Note: the PDK is modified. The flow below ran on ASAP7 with modified .lib files, in which the cells' delays, pin capacitances and power were randomly rescaled. The results are therefore not those of the original ASAP7. The other PDK files (.lef, .gds, wire RC) are unchanged.

File: src/rtl/secded_pipe_corrector.sv
// Two-stage pipelined SEC-DED decoder over a valid/ready stream, with saturating
// single/double error counters and a first-uncorrectable-syndrome log.
module secded_pipe_corrector #(
   parameter int unsigned DATA_W = 32,
   parameter int unsigned CHK_W  = 7,
   parameter int unsigned CNT_W  = 16
) (
   input  logic              id_clk,
   input  logic              id_rst_n,
   input  logic              id_in_valid,
   output logic              id_in_ready,
   input  logic [DATA_W-1:0] id_in_data,
   input  logic [CHK_W-1:0]  id_in_chk,
   input  logic              id_corr_en,
   output logic              id_out_valid,
   input  logic              id_out_ready,
   output logic [DATA_W-1:0] id_out_data,
   output logic              id_out_sbe,
   output logic              id_out_dbe,
   input  logic              id_cnt_clr,
   output logic [CNT_W-1:0]  id_sbe_cnt,
   output logic [CNT_W-1:0]  id_dbe_cnt,
   output logic              id_log_valid,
   output logic [CHK_W-1:0]  id_log_syn
);

   localparam int unsigned LOW_W = CHK_W - 1;
   localparam int unsigned N_POS = DATA_W + CHK_W - 1;

   // Codeword position of data bit k: k-th non-power-of-two position from 3 upward.
   function automatic int unsigned data_pos(input int unsigned k);
      int unsigned n;
      int unsigned p;
      n = 0;
      p = 0;
      for (int unsigned q = 3; q <= N_POS; q++) begin
         if ((q & (q - 1)) != 0) begin
            if (n == k) p = q;
            n++;
         end
      end
      return p;
   endfunction

   function automatic logic [DATA_W-1:0] chk_mask(input int unsigned i);
      logic [DATA_W-1:0] m;
      m = '0;
      for (int unsigned k = 0; k < DATA_W; k++)
         m = m | (DATA_W'((data_pos(k) >> i) & 32'd1) << k);
      return m;
   endfunction

   logic [LOW_W-1:0]  chk_calc_c;
   logic [CHK_W-1:0]  syn_in_c;

   for (genvar i = 0; i < LOW_W; i++) begin : g_chk
      localparam logic [DATA_W-1:0] MASK = chk_mask(i);
      assign chk_calc_c[i] = ^(id_in_data & MASK);
   end

   assign syn_in_c = {(^id_in_data) ^ (^id_in_chk), chk_calc_c ^ id_in_chk[LOW_W-1:0]};

   logic              s1_valid_q, s1_valid_d;
   logic [DATA_W-1:0] s1_data_q,  s1_data_d;
   logic [CHK_W-1:0]  s1_syn_q,   s1_syn_d;
   logic              s1_corr_q,  s1_corr_d;
   logic              s2_valid_q, s2_valid_d;
   logic [DATA_W-1:0] s2_data_q,  s2_data_d;
   logic              s2_sbe_q,   s2_sbe_d;
   logic              s2_dbe_q,   s2_dbe_d;
   logic [CHK_W-1:0]  s2_syn_q,   s2_syn_d;
   logic [CNT_W-1:0]  sbe_cnt_q,  sbe_cnt_d;
   logic [CNT_W-1:0]  dbe_cnt_q,  dbe_cnt_d;
   logic              log_valid_q, log_valid_d;
   logic [CHK_W-1:0]  log_syn_q,  log_syn_d;

   // Stage-2 classification of the registered syndrome.
   logic [LOW_W-1:0]  s_low_c;
   logic [DATA_W-1:0] flip_c;
   logic              pow2_c, sbe_c, dbe_c;
   logic [DATA_W-1:0] corr_data_c;

   assign s_low_c = s1_syn_q[LOW_W-1:0];

   for (genvar k = 0; k < DATA_W; k++) begin : g_pos
      localparam int unsigned POS = data_pos(k);
      assign flip_c[k] = (s_low_c == LOW_W'(POS));
   end

   assign pow2_c      = (s_low_c != '0) && ((s_low_c & (s_low_c - LOW_W'(1))) == '0);
   assign sbe_c       = s1_syn_q[CHK_W-1] & ((s_low_c == '0) | pow2_c | (|flip_c));
   assign dbe_c       = (s1_syn_q != '0) & ~sbe_c;
   assign corr_data_c = s1_data_q ^ (flip_c & {DATA_W{s1_corr_q & sbe_c}});

   logic s2_adv_c, in_fire_c, out_fire_c;

   assign s2_adv_c    = ~s2_valid_q | id_out_ready;
   assign id_in_ready = ~s1_valid_q | s2_adv_c;
   assign in_fire_c   = id_in_valid & id_in_ready;
   assign out_fire_c  = s2_valid_q & id_out_ready;

   always_comb begin
      s1_valid_d  = s1_valid_q;
      s1_data_d   = s1_data_q;
      s1_syn_d    = s1_syn_q;
      s1_corr_d   = s1_corr_q;
      s2_valid_d  = s2_valid_q;
      s2_data_d   = s2_data_q;
      s2_sbe_d    = s2_sbe_q;
      s2_dbe_d    = s2_dbe_q;
      s2_syn_d    = s2_syn_q;
      sbe_cnt_d   = sbe_cnt_q;
      dbe_cnt_d   = dbe_cnt_q;
      log_valid_d = log_valid_q;
      log_syn_d   = log_syn_q;

      // Empty slots load zeros so flags read 0 whenever out_valid is low.
      if (s2_adv_c) begin
         s2_valid_d = s1_valid_q;
         s2_data_d  = s1_valid_q ? corr_data_c : '0;
         s2_sbe_d   = s1_valid_q & sbe_c;
         s2_dbe_d   = s1_valid_q & dbe_c;
         s2_syn_d   = s1_valid_q ? s1_syn_q : '0;
      end

      if (in_fire_c) begin
         s1_valid_d = 1'b1;
         s1_data_d  = id_in_data;
         s1_syn_d   = syn_in_c;
         s1_corr_d  = id_corr_en;
      end else if (s2_adv_c) begin
         s1_valid_d = 1'b0;
      end

      if (id_cnt_clr) begin
         sbe_cnt_d   = '0;
         dbe_cnt_d   = '0;
         log_valid_d = 1'b0;
         log_syn_d   = '0;
      end else if (out_fire_c) begin
         if (s2_sbe_q && sbe_cnt_q != '1) sbe_cnt_d = sbe_cnt_q + CNT_W'(1);
         if (s2_dbe_q && dbe_cnt_q != '1) dbe_cnt_d = dbe_cnt_q + CNT_W'(1);
         if (s2_dbe_q && !log_valid_q) begin
            log_valid_d = 1'b1;
            log_syn_d   = s2_syn_q;
         end
      end
   end

   always_ff @(posedge id_clk) begin
      if (!id_rst_n) begin
         s1_valid_q  <= 1'b0;
         s1_data_q   <= '0;
         s1_syn_q    <= '0;
         s1_corr_q   <= 1'b0;
         s2_valid_q  <= 1'b0;
         s2_data_q   <= '0;
         s2_sbe_q    <= 1'b0;
         s2_dbe_q    <= 1'b0;
         s2_syn_q    <= '0;
         sbe_cnt_q   <= '0;
         dbe_cnt_q   <= '0;
         log_valid_q <= 1'b0;
         log_syn_q   <= '0;
      end else begin
         s1_valid_q  <= s1_valid_d;
         s1_data_q   <= s1_data_d;
         s1_syn_q    <= s1_syn_d;
         s1_corr_q   <= s1_corr_d;
         s2_valid_q  <= s2_valid_d;
         s2_data_q   <= s2_data_d;
         s2_sbe_q    <= s2_sbe_d;
         s2_dbe_q    <= s2_dbe_d;
         s2_syn_q    <= s2_syn_d;
         sbe_cnt_q   <= sbe_cnt_d;
         dbe_cnt_q   <= dbe_cnt_d;
         log_valid_q <= log_valid_d;
         log_syn_q   <= log_syn_d;
      end
   end

   assign id_out_valid = s2_valid_q;
   assign id_out_data  = s2_data_q;
   assign id_out_sbe   = s2_sbe_q;
   assign id_out_dbe   = s2_dbe_q;
   assign id_sbe_cnt   = sbe_cnt_q;
   assign id_dbe_cnt   = dbe_cnt_q;
   assign id_log_valid = log_valid_q;
   assign id_log_syn   = log_syn_q;

endmodule

File: config.mk
export PLATFORM = asap7
export DESIGN_NAME = secded_pipe_corrector
export DESIGN_NICKNAME = d
export VERILOG_FILES = /design/src/rtl/secded_pipe_corrector.sv
export SDC_FILE = /design/constraint.sdc
export NUM_CORES = 1
export LEC_CHECK = 0
export ABC_CLOCK_PERIOD_IN_PS = 480
export BUFFER_PORTS_ARGS = -buffer_cell BUFx4_ASAP7_75t_R
export CORE_MARGIN = 2
export CORE_UTILIZATION = 55
export CORNER = TC
export CTS_CLUSTER_DIAMETER = 50
export DETAILED_ROUTE_END_ITERATION = 8
export PLACE_DENSITY_LB_ADDON = 0.05
export SETUP_SLACK_MARGIN = 30.0
export SLEW_MARGIN = 25
export SYNTH_ARGS = -nofsm -noshare
export SYNTH_HDL_FRONTEND = slang
export SYNTH_SLANG_ARGS = --single-unit
export TC_NLDM_LIB_FILES = /design/modified/asap7sc7p5t_AO_RVT_TT_nldm_211120.lib /design/modified/asap7sc7p5t_INVBUF_RVT_TT_nldm_220122.lib /design/modified/asap7sc7p5t_OA_RVT_TT_nldm_211120.lib /design/modified/asap7sc7p5t_SIMPLE_RVT_TT_nldm_211120.lib /design/modified/asap7sc7p5t_SEQ_RVT_TT_nldm_220123.lib
File: constraint.sdc
# times in ps, capacitances in fF
create_clock -name id_clk -period 480 [get_ports id_clk]
set_input_delay 48 -clock id_clk [delete_from_list [all_inputs] [get_ports id_clk]]
set_output_delay 48 -clock id_clk [all_outputs]
set_load 1 [all_outputs]
File: asap7_excerpts/config.mk
# Some lines of asap7/config.mk
# The design's config.mk overrides what is set with ?=.
export DONT_USE_CELLS          = *x1p*_ASAP7* *xp*_ASAP7*
export DONT_USE_CELLS          += SDF* ICG*
export PLACE_DENSITY ?= 0.60
export MIN_ROUTING_LAYER       ?= M2
export MIN_CLK_ROUTING_LAYER   ?= M4
export MAX_ROUTING_LAYER       ?= M7
File: asap7_excerpts/tech.lef
# Some lines of asap7/lef/asap7_tech_1x_201209.lef
LAYER M2
  TYPE ROUTING ;
  DIRECTION HORIZONTAL ;
  WIDTH 0.018 ;
  PITCH 0.045 0.036 ;
END M2
LAYER M3
  TYPE ROUTING ;
  DIRECTION VERTICAL ;
  PITCH 0.036 ;
  WIDTH 0.018 ;
END M3
LAYER M4
  TYPE ROUTING ;
  DIRECTION HORIZONTAL ;
  PITCH 0.048 ;
  WIDTH 0.024 ;
END M4
LAYER M5
  TYPE ROUTING ;
  DIRECTION VERTICAL ;
  PITCH 0.048 ;
  WIDTH 0.024 ;
END M5
LAYER M6
  TYPE ROUTING ;
  DIRECTION HORIZONTAL ;
  PITCH 0.064 ;
  WIDTH 0.032 ;
END M6
LAYER M7
  TYPE ROUTING ;
  DIRECTION VERTICAL ;
  PITCH 0.064 ;
  WIDTH 0.032 ;
  TYPE ROUTING ;
  DIRECTION VERTICAL ;
END M7
# Some lines of asap7/lef/asap7sc7p5t_28_R_1x_220121a.lef
SITE asap7sc7p5t
  CLASS CORE ;
  SIZE 0.054 BY 0.270 ;
END asap7sc7p5t
File: asap7_excerpts/setRC.tcl
# Some lines of asap7/setRC.tcl
# Resistance in kohm and capacitance in fF, per um of wire. Final timing uses extracted values instead.
set_layer_rc -layer M2 -resistance 4.62311E-02 -capacitance 1.84542E-01
set_layer_rc -layer M3 -resistance 3.63251E-02 -capacitance 1.53955E-01
set_layer_rc -layer M4 -resistance 2.03083E-02 -capacitance 1.89434E-01
set_layer_rc -layer M5 -resistance 1.93005E-02 -capacitance 1.71593E-01
set_layer_rc -layer M6 -resistance 1.18619E-02 -capacitance 1.76146E-01
set_layer_rc -layer M7 -resistance 1.25311E-02 -capacitance 1.47030E-01
set_wire_rc -signal -resistance 3.23151E-02 -capacitance 1.73323E-01
set_wire_rc -clock -resistance 5.13971E-02 -capacitance 1.44549E-01
File: asap7_excerpts/modified/cells.lib
/* modified .lib (not the original values) */
/* Excerpt of the modified library that the flow read. It holds, for a selection of cell families,
   the type with the most instances after synthesis of the first run. It also covers part of the
   worst setup path after synthesis of the first run. Some of that path's arcs have their delay
   table, with only the index points near the path's slews and loads. Of an arc's conditions, only
   those that set its delay on the path are kept. The other tables are samples, cut to their first
   index points. All files have the units and conditions of the first. Other cells, attributes and
   tables are omitted. */
/* /design/modified/asap7sc7p5t_AO_RVT_TT_nldm_211120.lib (modified) */
library (asap7sc7p5t_AO_RVT_TT_nldm_211120) {
  delay_model : table_lookup;
  capacitive_load_unit (1,ff);
  leakage_power_unit : "1pW";
  time_unit : "1ps";
  voltage_unit : "1V";
  nom_voltage : 0.7;
  lu_table_template (delay_template_7x7_x1) {
    variable_1 : input_net_transition;
    variable_2 : total_output_net_capacitance;
  }
  cell (AOI21x1_ASAP7_75t_R) {
    area : 0.11664;
    leakage_power () {
      value : 250.109;
    }
    pin (Y) {
      direction : output;
      function : "(!A1 * !B) + (!A2 * !B)";
      timing () {
        related_pin : "A1";
        timing_sense : negative_unate;
        timing_type : combinational;
        cell_rise (delay_template_7x7_x1) {
          index_1 ("5, 10");
          index_2 ("0.36, 0.72");
          values ( \
            "11.1846, 13.2763", \
            "12.8918, 14.9637" \
          );
        }
      }
    }
    pin (A1) {
      direction : input;
      capacitance : 1.10139;
    }
    pin (A2) {
      direction : input;
      capacitance : 0.953656;
    }
    pin (B) {
      direction : input;
      capacitance : 1.12303;
    }
  }
}
/* /design/modified/asap7sc7p5t_INVBUF_RVT_TT_nldm_220122.lib (modified) */
library (asap7sc7p5t_INVBUF_RVT_TT_nldm_211120) {
  lu_table_template (delay_template_7x7_x1) {
    variable_1 : input_net_transition;
    variable_2 : total_output_net_capacitance;
  }
  cell (BUFx2_ASAP7_75t_R) {
    area : 0.0729;
    leakage_power () {
      value : 215.553;
    }
    pin (Y) {
      direction : output;
      function : "A";
      timing () {
        related_pin : "A";
        timing_sense : positive_unate;
        timing_type : combinational;
        cell_rise (delay_template_7x7_x1) {
          index_1 ("5, 10, 20, 40");
          index_2 ("5.76, 11.52");
          values ( \
            "25.2144, 36.212", \
            "26.9619, 37.894", \
            "29.9583, 40.8879", \
            "35.2668, 46.2431" \
          );
        }
      }
    }
    pin (A) {
      direction : input;
      capacitance : 0.721277;
    }
  }
  cell (INVx1_ASAP7_75t_R) {
    area : 0.04374;
    leakage_power () {
      value : 75.715;
    }
    pin (Y) {
      direction : output;
      function : "!A";
      timing () {
        related_pin : "A";
        timing_sense : negative_unate;
        timing_type : combinational;
        cell_rise (delay_template_7x7_x1) {
          index_1 ("5, 10");
          index_2 ("0.72, 1.44");
          values ( \
            "7.32158, 10.4317", \
            "9.22132, 12.3129" \
          );
        }
      }
    }
    pin (A) {
      direction : input;
      capacitance : 0.619928;
    }
  }
}
/* /design/modified/asap7sc7p5t_OA_RVT_TT_nldm_211120.lib (modified) */
library (asap7sc7p5t_OA_RVT_TT_nldm_211120) {
  lu_table_template (delay_template_7x7_x1) {
    variable_1 : input_net_transition;
    variable_2 : total_output_net_capacitance;
  }
  cell (OA211x2_ASAP7_75t_R) {
    area : 0.11664;
    leakage_power () {
      value : 160.03;
    }
    pin (Y) {
      direction : output;
      function : "(A1 * B * C) + (A2 * B * C)";
    }
    pin (A1) {
      direction : input;
      capacitance : 0.517378;
    }
    pin (A2) {
      direction : input;
      capacitance : 0.547922;
    }
    pin (B) {
      direction : input;
      capacitance : 0.417441;
    }
    pin (C) {
      direction : input;
      capacitance : 0.428721;
    }
  }
  cell (OAI22x1_ASAP7_75t_R) {
    area : 0.1458;
    pin (Y) {
      direction : output;
      function : "(!A1 * !A2) + (!B1 * !B2)";
      timing () {
        related_pin : "B2";
        timing_sense : negative_unate;
        timing_type : combinational;
        when : "(A1 * A2 * !B1)";
        cell_rise (delay_template_7x7_x1) {
          index_1 ("5, 10, 20");
          index_2 ("0.72, 1.44");
          values ( \
            "8.86833, 10.9517", \
            "9.95129, 12.056", \
            "12.3444, 14.4647" \
          );
        }
      }
    }
    pin (A1) {
      direction : input;
      capacitance : 1.13449;
    }
    pin (A2) {
      direction : input;
      capacitance : 1.28069;
    }
    pin (B1) {
      direction : input;
      capacitance : 1.03747;
    }
    pin (B2) {
      direction : input;
      capacitance : 1.1891;
    }
  }
}
/* /design/modified/asap7sc7p5t_SIMPLE_RVT_TT_nldm_211120.lib (modified) */
library (asap7sc7p5t_SIMPLE_RVT_TT_nldm_211120) {
  lu_table_template (delay_template_7x7_x1) {
    variable_1 : input_net_transition;
    variable_2 : total_output_net_capacitance;
  }
  power_lut_template (power_template_7x7_x1) {
    variable_1 : input_transition_time;
    variable_2 : total_output_net_capacitance;
  }
  cell (AND2x2_ASAP7_75t_R) {
    area : 0.08748;
    leakage_power () {
      value : 247.147;
    }
    pin (Y) {
      direction : output;
      function : "(A * B)";
      timing () {
        related_pin : "A";
        timing_sense : positive_unate;
        timing_type : combinational;
        cell_rise (delay_template_7x7_x1) {
          index_1 ("20, 40");
          index_2 ("1.44, 2.88");
          values ( \
            "19.4677, 22.4926", \
            "22.6872, 25.7627" \
          );
        }
      }
    }
    pin (A) {
      direction : input;
      capacitance : 0.63799;
    }
    pin (B) {
      direction : input;
      capacitance : 0.694745;
    }
  }
  cell (NAND2x1_ASAP7_75t_R) {
    area : 0.08748;
    leakage_power () {
      value : 135.941;
    }
    pin (Y) {
      direction : output;
      function : "(!A) + (!B)";
      timing () {
        related_pin : "A";
        timing_sense : negative_unate;
        timing_type : combinational;
        cell_rise (delay_template_7x7_x1) {
          index_1 ("5, 10");
          index_2 ("0.72, 1.44");
          values ( \
            "8.92431, 11.4735", \
            "10.3995, 13.0324" \
          );
        }
      }
      internal_power () {
        related_pin : "B";
        rise_power (power_template_7x7_x1) {
          index_1 ("5, 10");
          index_2 ("0.72, 1.44");
          values ( \
            "0.124093, 0.129029", \
            "0.119211, 0.123078" \
          );
        }
      }
    }
    pin (A) {
      direction : input;
      capacitance : 1.20802;
    }
    pin (B) {
      direction : input;
      capacitance : 1.2082;
    }
  }
  cell (NOR2x1_ASAP7_75t_R) {
    area : 0.08748;
    leakage_power () {
      value : 120.632;
    }
    pin (Y) {
      direction : output;
      function : "(!A * !B)";
      timing () {
        related_pin : "B";
        timing_sense : negative_unate;
        timing_type : combinational;
        cell_rise (delay_template_7x7_x1) {
          index_1 ("40, 80, 160");
          index_2 ("2.88, 5.76, 11.52");
          values ( \
            "26.7462, 37.8694, 59.4028", \
            "34.8488, 49.794, 72.5205", \
            "45.5159, 65.3623, 95.818" \
          );
        }
      }
    }
    pin (A) {
      direction : input;
      capacitance : 1.44196;
    }
    pin (B) {
      direction : input;
      capacitance : 1.46474;
    }
  }
  cell (OR3x1_ASAP7_75t_R) {
    area : 0.08748;
    leakage_power () {
      value : 139.289;
    }
    pin (Y) {
      direction : output;
      function : "(A) + (B) + (C)";
      timing () {
        related_pin : "A";
        timing_sense : positive_unate;
        timing_type : combinational;
        cell_rise (delay_template_7x7_x1) {
          index_1 ("5, 10, 20");
          index_2 ("0.72, 1.44");
          values ( \
            "11.5751, 14.2375", \
            "13.0329, 15.6904", \
            "15.5342, 18.1981" \
          );
        }
      }
    }
    pin (A) {
      direction : input;
      capacitance : 0.567849;
    }
    pin (B) {
      direction : input;
      capacitance : 0.53094;
    }
    pin (C) {
      direction : input;
      capacitance : 0.531214;
    }
  }
  cell (XNOR2x2_ASAP7_75t_R) {
    area : 0.16038;
    leakage_power () {
      value : 288.575;
    }
    pin (Y) {
      direction : output;
      function : "(A * B) + (!A * !B)";
      internal_power () {
        related_pin : "B";
        when : "!A";
        rise_power (power_template_7x7_x1) {
          index_1 ("5, 10, 20");
          index_2 ("1.44, 2.88, 5.76");
          values ( \
            "0.401547, 0.407974, 0.414289", \
            "0.3983, 0.404461, 0.410545", \
            "0.39352, 0.39968, 0.406111" \
          );
        }
      }
    }
    pin (A) {
      direction : input;
      capacitance : 1.11855;
    }
    pin (B) {
      direction : input;
      capacitance : 1.0814;
    }
  }
  cell (XOR2x2_ASAP7_75t_R) {
    area : 0.16038;
    pin (Y) {
      direction : output;
      function : "(A * !B) + (!A * B)";
      timing () {
        related_pin : "B";
        timing_sense : negative_unate;
        timing_type : combinational;
        when : "A";
        cell_fall (delay_template_7x7_x1) {
          index_1 ("10, 20, 40");
          index_2 ("1.44, 2.88");
          values ( \
            "23.0317, 25.5168", \
            "24.8207, 27.3029", \
            "27.5835, 30.0658" \
          );
        }
      }
    }
    pin (A) {
      direction : input;
      capacitance : 1.05896;
    }
    pin (B) {
      direction : input;
      capacitance : 1.11784;
    }
  }
}
/* /design/modified/asap7sc7p5t_SEQ_RVT_TT_nldm_220123.lib (modified) */
library (asap7sc7p5t_SEQ_RVT_TT_nldm_220123) {
  lu_table_template (delay_template_7x7) {
    variable_1 : input_net_transition;
    variable_2 : total_output_net_capacitance;
  }
  power_lut_template (passive_power_template_7x1) {
    variable_1 : input_transition_time;
  }
  cell (DFFHQNx1_ASAP7_75t_R) {
    area : 0.2916;
    leakage_power () {
      value : 266.495;
    }
    pin (QN) {
      direction : output;
      function : "IQN";
      timing () {
        related_pin : "CLK";
        timing_sense : non_unate;
        timing_type : rising_edge;
        cell_fall (delay_template_7x7) {
          index_1 ("5, 10");
          index_2 ("2.88, 5.76");
          values ( \
            "81.9334, 99.206", \
            "84.3495, 101.623" \
          );
        }
      }
    }
    pin (CLK) {
      direction : input;
      capacitance : 0.674125;
      internal_power () {
        when : "(!D * !QN)";
        fall_power (passive_power_template_7x1) {
          index_1 ("5, 10");
          values ( \
            "0.350041, 0.347947" \
          );
        }
      }
    }
    pin (D) {
      direction : input;
      capacitance : 0.793527;
    }
    ff (IQN,IQNN) {
      clocked_on : "CLK";
      next_state : "!D";
    }
  }
}
The following results are with the modified .lib, not the original.
# [The excerpt's cells in the synthesized netlist of the first run]
[synth_cells_by_type] cell_type="DFFHQNx1" n=123 total_area_um2=35.867
[synth_cells_by_type] cell_type="INVx1" n=95 total_area_um2=4.155
[synth_cells_by_type] cell_type="XNOR2x2" n=85 total_area_um2=13.632
[synth_cells_by_type] cell_type="NAND2x1" n=69 total_area_um2=6.036
[synth_cells_by_type] cell_type="AND2x2" n=51 total_area_um2=4.461
[synth_cells_by_type] cell_type="OA211x2" n=48 total_area_um2=5.599
[synth_cells_by_type] cell_type="BUFx2" n=34 total_area_um2=2.479
[synth_cells_by_type] cell_type="OAI22x1" n=32 total_area_um2=4.666
[synth_cells_by_type] cell_type="XOR2x2" n=26 total_area_um2=4.170
[synth_cells_by_type] cell_type="OR3x1" n=24 total_area_um2=2.100
[synth_cells_by_type] cell_type="NOR2x1" n=21 total_area_um2=1.837
[synth_cells_by_type] cell_type="AOI21x1" n=4 total_area_um2=0.467
[synth_cells_by_type] cell_type="types not in the excerpt (16)" n=100 total_area_um2=10.119
[synth_cells_by_type] cell_type="all cells" n=712 total_area_um2=95.586

# [Cell delays on the worst setup path before layout of the first run]
# Ideal clock, no wire load.
[synth_path_start] kind="flip-flop to flip-flop" launch_clk_at_ps=0.0
[synth_path_arcs] cell_type="DFFHQNx1" arc="CLK -> QN" edges="rise -> fall" input_transition_ps=0.0 load_fF=5.70 cell_delay_ps=96.4
[synth_path_arcs] cell_type="NOR2x1" arc="B -> Y" edges="fall -> rise" input_transition_ps=73.3 load_fF=6.53 cell_delay_ps=50.8
[synth_path_arcs] cell_type="AND3x1" arc="C -> Y" edges="rise -> rise" input_transition_ps=68.4 load_fF=0.72 cell_delay_ps=27.0
[synth_path_arcs] cell_type="BUFx2" arc="A -> Y" edges="rise -> rise" input_transition_ps=11.6 load_fF=7.26 cell_delay_ps=30.3
[synth_path_arcs] cell_type="AND2x2" arc="A -> Y" edges="rise -> rise" input_transition_ps=33.6 load_fF=1.94 cell_delay_ps=22.7
[synth_path_arcs] cell_type="AND3x1" arc="C -> Y" edges="rise -> rise" input_transition_ps=12.1 load_fF=1.12 cell_delay_ps=22.4
[synth_path_arcs] cell_type="XOR2x2" arc="B -> Y" edges="rise -> fall" input_transition_ps=14.1 load_fF=1.17 cell_delay_ps=23.3
[synth_path_arcs] cell_type="OAI22x1" arc="B2 -> Y" edges="fall -> rise" input_transition_ps=9.6 load_fF=0.69 cell_delay_ps=9.8
[synth_path_arcs] cell_type="AND2x2" arc="B -> Y" edges="rise -> rise" input_transition_ps=18.3 load_fF=0.79 cell_delay_ps=18.5
[synth_capture] arrival_time_ps=301.2 required_ps=457.1 path_slack_ps=155.9

The following results are with the modified .lib, not the original.
==> run summary, run 1 <==
outcome: complete, no violations
final wirelength: 1990 um
Netlist Area Pre-Place: 95.6 sq um
antenna cells: 0
# setup viols final: 0
CP Capture Type: flip-flop
Slew Viols, Final: 0
simple-gate portion of the synthesized area: 21.9%
fin crit share: 73.4%
WL per Instance: 2.00 um
Psw: 272 uW
die area: 295 sq um
vias per std cell: 6.52
nets: 931
Hold Vio Cnt, Final: 0
P&R area growth vs syn: 23.4%
All-Layer GR Usage: 8.11%
Required @ worst endpoint: 560 ps
Fill cells: 867
drt first pass iters: 4
largest stage delay on the critical path: 108 ps
TritonCTS Sinks: 123
floorplan die height: 17.2 um
total power: 660 uW
P_int: 388 uW
CTS tree: done
GPL Wtd Cong: 0.573
Async SR Flop Fraction: 0%
first-pass GRT wire length: 3160 um
share of cells above drive strength 1: 51.4%
hold crit path type: input port to flip-flop
Vias: 6,484
port buffer count: 120
Final Skew: 7.74 ps
register area: 35.9 sq um
slowest stage cell on the critical path: DFFHQNx1
PD cells: 5600 nW/um^2
register clock-pin slew on the reported worst setup and hold paths: 15 ps
Max rail drop VDD: 1.93 mV
setup TNS: 0 ps
Die X: 17.2 um
Yosys warnings: 1
post-synthesis cell count: 712
DRC Markers: 0
Setup Buffers After CTS: 0
WL M4: 174 um
unrepaired setup endpoints after global routing: false
sequential share of the synthesized area: 37.5%
combinational power share: 27.7%
Netlist cell types: 28
Post-Syn Nets: 757
sequential share of power: 33.0%
Clock power frac: 39.3%
adder-cell share of the synthesized area: 0%
Slew HR: 37.3%
Yosys reg bits: 123
CP Cell Sequence: INVx1 > NAND2x1 > BUFx3 > OAI22x1 > AND2x2
Root Buffer: BUFx4
fin crit period: 352 ps
Compound-Gate Fraction of Synth Area: 14.1%
GRT overflow: 0
WL M2: 780 um
PostCTS Resize Cnt: 0
Core Region: 170 sq um
Mapped Avg Cell Area: 0.134 sq um
Clock Latency Late Sink: 91 ps
critical path launch point type: flip-flop
critical path fanouts, max: 20
number of global-route vias before repair: 6,229
Top-Level Pins: 121
CTS Buf Count: 17
Max Clk Rate: 2840 MHz
Row Count: 48
Pleak: 155 nW
DRT antenna net count: 0
DPL Wire Length: 1500 um
Worst Tran Pin Value: 200 ps
top_reg_cell synth: DFFHQNx1
clk buf depth: 2
CP Buf/Inv Count: 2
DRT iter0 DRCs: 141
H-tree depth: 4
area of the multi-input gates: 52.9 sq um
largest family of logic cells by synthesized area: simple AND/OR/NAND/NOR gates
CP Class: flip-flop to flip-flop
Top delay family on crit path: simple AND/OR/NAND/NOR gates
Sw Ratio: 41.2%
Max Cap Viol: 0
Arrival @ worst endpoint: 432 ps
xor and xnor area share after synthesis: 19.4%
largest net degree at the start of global routing: 78
Starting Density: 56.2%
M3 routed WL: 977 um
layer usage:
| metal | vias to the layer above | share of wire, % | global-route usage [%] |
|---|---|---|---|
| M5 | 0 | 2.8 | 2.13 |
| M3 | 301 | 49 | 16.2 |
| M1 | 2650 | - | - |
| M6 | 0 | 0 | 0 |
| M7 | - | 0 | 0 |
| M2 | 3468 | 39 | 17.4 |
| M4 | 65 | 8.8 | 3.72 |
power by group through the flow:
stage / registers [mW] / clock network (mW) / logic [mW]
after global placement: 0.223 / 0 / 0.174
after global routing: 0.219 / 0.273 / 0.191
after CTS: 0.218 / 0.263 / 0.181
after detailed placement: 0.223 / 0 / 0.176
after floorplan: 0.214 / 0 / 0.158
final: 0.218 / 0.260 / 0.183
registers in the layout, summed over array words and instances, names as in the netlist:
name	flops
id_log_syn	7
id_dbe_cnt	16
id_out_sbe	1
id_out_valid	1
s1_data_q	32
s1_syn_q	7
s1_corr_q	1
id_out_data	32
id_sbe_cnt	16
s1_valid_q	1
id_log_valid	1
s2_syn_q	7
id_out_dbe	1
cell families after synthesis:
family	count (synthesis)
compound gates	110
simple gates	233
xor+xnor	115
buf+inv	131
flops	123
cells in the final DEF, fill, tap and decap left out, types with 2 or more instances in the layout:
cell and instances:
DFFHQNx1 123, NAND2x1 69, AND4x1 11, OR3x2 5, BUFx4 121, XNOR2x1 4, BUFx10 16, INVx1 95
OR2x2 10, AND2x2 51, INVx5 4, BUFx3 3, AND3x1 32, NOR2x1 21, OA211x2 48, OA21x2 11
BUFx2 71, OR3x1 24, OAI22x1 32, OAI21x1 10, INVx3 2, BUFx4f 3, XNOR2x2 85, XOR2x2 26
AOI21x1 4, AO21x1 4, OR4x1 5
Yosys cell counts, types with 2 or more instances:
| cell | count | area share, % |
|---|---|---|
| OAI21x1 | 10 | 1.2 |
| OR2x2 | 10 | 0.92 |
| AO21x1 | 4 | 0.37 |
| XNOR2x2 | 85 | 14 |
| BUFx2 | 34 | 2.6 |
| NAND2x1 | 69 | 6.3 |
| OR3x1 | 24 | 2.2 |
| AND4x1 | 11 | 1.2 |
| OR3x2 | 5 | 0.53 |
| AOI21x1 | 4 | 0.49 |
| DFFHQNx1 | 123 | 38 |
| XOR2x2 | 26 | 4.4 |
| OA21x2 | 11 | 1.2 |
| AND3x1 | 32 | 2.9 |
| NOR2x1 | 21 | 1.9 |
| OAI22x1 | 32 | 4.9 |
| INVx1 | 95 | 4.3 |
| XNOR2x1 | 4 | 0.73 |
| BUFx3 | 2 | 0.18 |
| OA211x2 | 48 | 5.9 |
| OR4x1 | 5 | 0.53 |
| AND2x2 | 51 | 4.7 |
what timing repair did:
item	CTS	global route
setup endpoints to repair	0	0
hold buffers	48	19
hold endpoints to repair	36	19
cell type report:
class	count	share of cell area, %
timing repair buffer	191	14.9
multi-input combinational	458	44.9
inverter	95	3.52
sequential	123	30.4
tap	96	2.37
clock inverter	7	0.569
clock buffer	24	3.40
tightest hold or removal path: cells and delay by family:
kind / cells / cell delay, ps
buf+inv: 2 / 40
compound gates: 1 / 23
worst paths after layout:
| path | from | endpoint | slack [ps] | depth (start not counted) |
|---|---|---|---|---|
| hold reg to reg | id_out_data[29] | id_out_data[29] | 80 | 2 |
| setup / recovery | s1_valid_q | id_out_data[19] | 128 | 5 |
| setup reg to reg | s1_valid_q | id_out_data[19] | 128 | 5 |
| hold / removal | id_in_data[28] | s1_data_q[28] | 5 | 3 |
through the flow:
stage / utilization, % / setup slack, ps / instances / cell area (sq um) / hold slack, ps
2_1_floorplan: - / 156 / 712 / 95.6 / 54.4
3_3_place_gp: 63.7 / 139 / 896 / 108 / 79.3
4_1_cts: 68.5 / 135 / 975 / 117 / 0.151
3_5_place_dp: 63.7 / 136 / 896 / 108 / 79.7
5_1_grt: 69.4 / 116 / 994 / 118 / 0.0367
6_report: 69.4 / 128 / 994 / 118 / 5.06
Note: power is estimated with default switching activity, not from simulation.
==> run 2, diff against run 1 <==
--- a/config.mk
+++ b/config.mk
@@ -5,7 +5,7 @@
 export SDC_FILE = /design/constraint.sdc
 export NUM_CORES = 1
 export LEC_CHECK = 0
-export ABC_CLOCK_PERIOD_IN_PS = 480
+export ABC_CLOCK_PERIOD_IN_PS = 350
 export BUFFER_PORTS_ARGS = -buffer_cell BUFx4_ASAP7_75t_R
 export CORE_MARGIN = 2
 export CORE_UTILIZATION = 55
==> constraint.sdc (replaced) <==
# times in ps, capacitances in fF
create_clock -name id_clk -period 350 [get_ports id_clk]
set_input_delay 35 -clock id_clk [delete_from_list [all_inputs] [get_ports id_clk]]
set_output_delay 35 -clock id_clk [all_outputs]
set_load 1 [all_outputs]
The following results are with the modified .lib, not the original.
==> run summary, run 2 (synthesized netlist as in run 1, its figures left out) <==
outcome: complete, no violations
commonest non-fill, non-tap cell in the layout: DFFHQNx1
Slew HR: 55.6%
WL M4: 167 um
Vias: 6,704
H-tree depth: 4
critical path launch point type: flip-flop
unrepaired setup endpoints after global routing: true
TritonCTS Sinks: 123
DRT antenna net count: 0
Max Clk Rate: 3150 MHz
number of global-route vias before repair: 6,324
All-Layer GR Usage: 8.13%
Required @ worst endpoint: 419 ps
setup TNS: 0 ps
commonest cells after routing, fill and taps aside: 122 x DFFHQNx1, 121 x BUFx4, 95 x INVx1
Slew Viols, Final: 0
port buffer count: 120
Arrival @ worst endpoint: 386 ps
die area: 295 sq um
Root Buffer: BUFx4
fin crit share: 90.6%
Max Cap Viol: 0
largest net degree at the start of global routing: 60
WL per Instance: 1.94 um
M3 routed WL: 998 um
fin crit period: 317 ps
Starting Density: 56.2%
P&R area growth vs syn: 26.5%
# setup viols final: 0
DRT iter0 DRCs: 172
Row Count: 48
Layout Cells excl Fill: 1,030
DRC Markers: 0
drt first pass iters: 4
CTS tree: done
CP Capture Type: flip-flop
register clock-pin slew on the reported worst setup and hold paths: 16 ps
GRT overflow: 0
Hold WS: 2.29 ps
dpl cells: 915
Top-Level Pins: 121
Clock Latency Late Sink: 89 ps
final wirelength: 2000 um
PD cells: 7500 nW/um^2
DPL Wire Length: 1510 um
antenna cells: 0
clk buf depth: 2
CTS Buf Count: 17
Die X: 17.2 um
share of cells above drive strength 1: 53.5%
pre-CTS setup slack: 30.3 ps
CP Class: flip-flop to flip-flop
Final Skew: 6.90 ps
hold crit path type: input port to flip-flop
Pleak: 164 nW
slack of the critical path: 32.7 ps
nets: 967
Core Region: 170 sq um
GPL Wtd Cong: 0.577
critical path fanouts, max: 4
WL M2: 783 um
floorplan die height: 17.2 um
vias per std cell: 6.51
Max rail drop VDD: 3.25 mV
Worst Tran Pin Value: 142 ps
first-pass GRT wire length: 3170 um
Hold Vio Cnt, Final: 0
==> run 2: worst paths after layout <==
| kind | startpoint | to | slack [ps] | depth (start not counted) |
|---|---|---|---|---|
| max | id_dbe_cnt[7] | id_dbe_cnt[13] | 33 | 7 |
| max reg2reg | id_dbe_cnt[7] | id_dbe_cnt[13] | 33 | 7 |
| min reg2reg | id_out_data[2] | id_out_data[2] | 80 | 2 |
| min | id_cnt_clr | id_dbe_cnt[15] | 2 | 5 |
==> run 2: layout make-up <==
class                           count  area (sq um)
Clock buffer                       22          3.78
Clock inverter                      9         0.758
Fill cell                         861          49.1
Inverter                           95          4.16
Multi-Input combinational cell    458          52.9
Sequential cell                   123          35.9
Tap cell                           96          2.80
Timing Repair Buffer              227          20.6
==> run 2: critical path, stage by stage, from the launching register on <==
cell and delay [ps]:
DFFHQNx1 86, OR4x1 39, OR4x1 40, OR2x2 28, OR3x1 34, OR3x1 36
XNOR2x1 15, AND2x4 17
==> run 2: stage by stage <==
step / instance area, sq um / util, % / total power, mW
finish: 121 / 71.1 / 0.907
global route: 121 / 71.1 / 0.937
CTS: 120 / 70.6 / 0.907
detailed placement: 110 / 64.8 / 0.553
global placement: 110 / 64.8 / 0.551
floorplan: 95.6 / - / 0.511
==> run 2: per-layer routing <==
layer | vias up | GRT usage [%] | share of wire [%]
M1 | 2722 | - | -
M2 | 3595 | 17.5 | 39
M3 | 318 | 16.7 | 50
M4 | 69 | 3.36 | 8.4
M5 | 0 | 1.79 | 2.5
M6 | 0 | 0 | 0
M7 | - | 0 | 0
==> run 2: report_power, final <==
part,internal (mW),leakage (nW),switching (mW)
registers,0.270,31.7,0.0162
logic,0.131,122,0.141
clock network,0.131,9.88,0.218
==> run 2: repair_timing <==
item	4_1_cts	5_1_grt
pin swaps	0	3
endpoints found under the hold margin	54	1
endpoints found under the setup margin	1	9
resized for setup	0	1
hold buffers	74	1
setup buffers	1	8
==> run 3, diff against run 2 <==
--- a/config.mk
+++ b/config.mk
@@ -7,6 +7,7 @@
 export LEC_CHECK = 0
 export ABC_CLOCK_PERIOD_IN_PS = 350
 export BUFFER_PORTS_ARGS = -buffer_cell BUFx4_ASAP7_75t_R
+export CAP_MARGIN = 20
 export CORE_MARGIN = 2
 export CORE_UTILIZATION = 55
 export CORNER = TC
==> constraint.sdc (replaced) <==
# times in ps, capacitances in fF
create_clock -name id_clk -period 350 [get_ports id_clk]
set_input_delay 0 -clock id_clk [delete_from_list [all_inputs] [get_ports id_clk]]
set_output_delay 0 -clock id_clk [all_outputs]
set_load 1 [all_outputs]
The following results are with the modified .lib, not the original.
==> run summary, run 3 (synthesized netlist as in run 1, its figures left out) <==
PD cells: 7490 nW/um^2
commonest non-fill, non-tap cell in the layout: BUFx2
Root Buffer: BUFx4
Max Cap Viol: 0
Max rail drop VDD: 3.10 mV
port buffer count: 120
DRT antenna net count: 0
critical path launch point type: flip-flop
WL per Instance: 2.01 um
total power: 956 uW
CTS Buf Count: 17
nets: 1,047
floorplan die height: 17.2 um
Clock Latency Late Sink: 91 ps
Max Clk Rate: 3170 MHz
Arrival @ worst endpoint: 387 ps
share of cells above drive strength 1: 57.2%
clk buf depth: 2
Worst Reg-to-Reg Cells: 7
P&R area growth vs syn: 33.5%
antenna cells: 0
Vias: 7,273
CP Class: flip-flop to flip-flop
Final Skew: 6.89 ps
outcome: complete, no violations
Required @ worst endpoint: 421 ps
fin crit share: 90.1%
Pleak: 174 nW
fin crit period: 315 ps
critical path fanouts, max: 4
GRT overflow: 0
GPL Wtd Cong: 0.577
WHS Path Cells: 6
CTS tree: done
Core Region: 170 sq um
DRC Markers: 0
DRT iter0 DRCs: 192
Worst Tran Pin Value: 171 ps
TritonCTS Sinks: 123
unrepaired setup endpoints after global routing: true
vias per std cell: 6.55
drt first pass iters: 6
Slew HR: 46.6%
Starting Density: 56.2%
WL M4: 195 um
register clock-pin slew on the reported worst setup and hold paths: 17 ps
All-Layer GR Usage: 9.07%
# setup viols final: 0
WL M2: 830 um
number of global-route vias before repair: 6,870
Row Count: 48
M3 routed WL: 1150 um
first-pass GRT wire length: 3520 um
DPL Wire Length: 1520 um
Top-Level Pins: 121
H-tree depth: 4
CP Capture Type: flip-flop
Slew Viols, Final: 0
commonest cells after routing, fill and taps aside: 156 x BUFx2, 122 x DFFHQNx1, 121 x BUFx4
Die X: 17.2 um
final wirelength: 2240 um
hold crit path type: input port to flip-flop
Hold Vio Cnt, Final: 0
largest net degree at the start of global routing: 75
setup TNS: 0 ps
die area: 295 sq um
[run 3: final timing paths]
path | from | endpoint | slack (ps)
max | id_dbe_cnt[9] | id_dbe_cnt[13] | 35
max reg2reg | id_dbe_cnt[9] | id_dbe_cnt[13] | 35
min reg2reg | id_out_data[24] | id_out_data[24] | 80
min | id_in_data[25] | s1_data_q[25] | 4
[run 3: area by class of cell]
class                   instances  area, sq um
multi-input cells             458         52.9
fillers                       782         42.5
flip-flops and latches        123         35.9
repair buffers                307         26.4
inverters                      95         4.16
clock buffers                  17         3.37
well taps                      96         2.80
clock inverters                15         1.98
[run 3: what timing repair did]
action | CTS | global route
setup endpoints to repair | 0 | 10
resized for setup | 0 | 1
setup buffers | 0 | 7
endpoints found under the hold margin | 114 | 1
hold buffers | 155 | 1
[run 3: routing by layer]
metal	up-vias	GRT usage (%)	part of all wire, %
M7	-	0	0
M6	0	0	0
M5	0	2.47	2.9
M4	74	3.44	8.7
M3	394	19.3	51
M2	3921	18.6	37
M1	2884	-	-
[run 3: where the power goes]
group          switching, mW  total, mW  internal (mW)  leakage (nW)
Clock                  0.249      0.380          0.131          10.9
Sequential            0.0164      0.286          0.270          31.7
Combinational          0.151      0.289          0.138           131
[run 3: stage by stage]
step / hold slack, ps / instances / setup WS [ps] / util, % / instance area, sq um
CTS: 0.164 / 1103 / 32.2 / 74.6 / 127
detailed placement: 31.3 / 916 / 30.8 / 64.8 / 110
global route: 0.428 / 1111 / 26.7 / 75.0 / 128
finish: 3.74 / 1111 / 34.6 / 75.0 / 128
global placement: 31.5 / 916 / 35.4 / 64.8 / 110
floorplan: 6.41 / 712 / 31.7 / - / 95.6
[run 3: critical path, cell delays in order (launching register included)]
cell and delay (ps):
DFFHQNx1 87, OR4x1 39, OR4x1 40, OR2x2 28, OR3x1 36, OR3x1 36, XNOR2x1 15, AND2x4 17
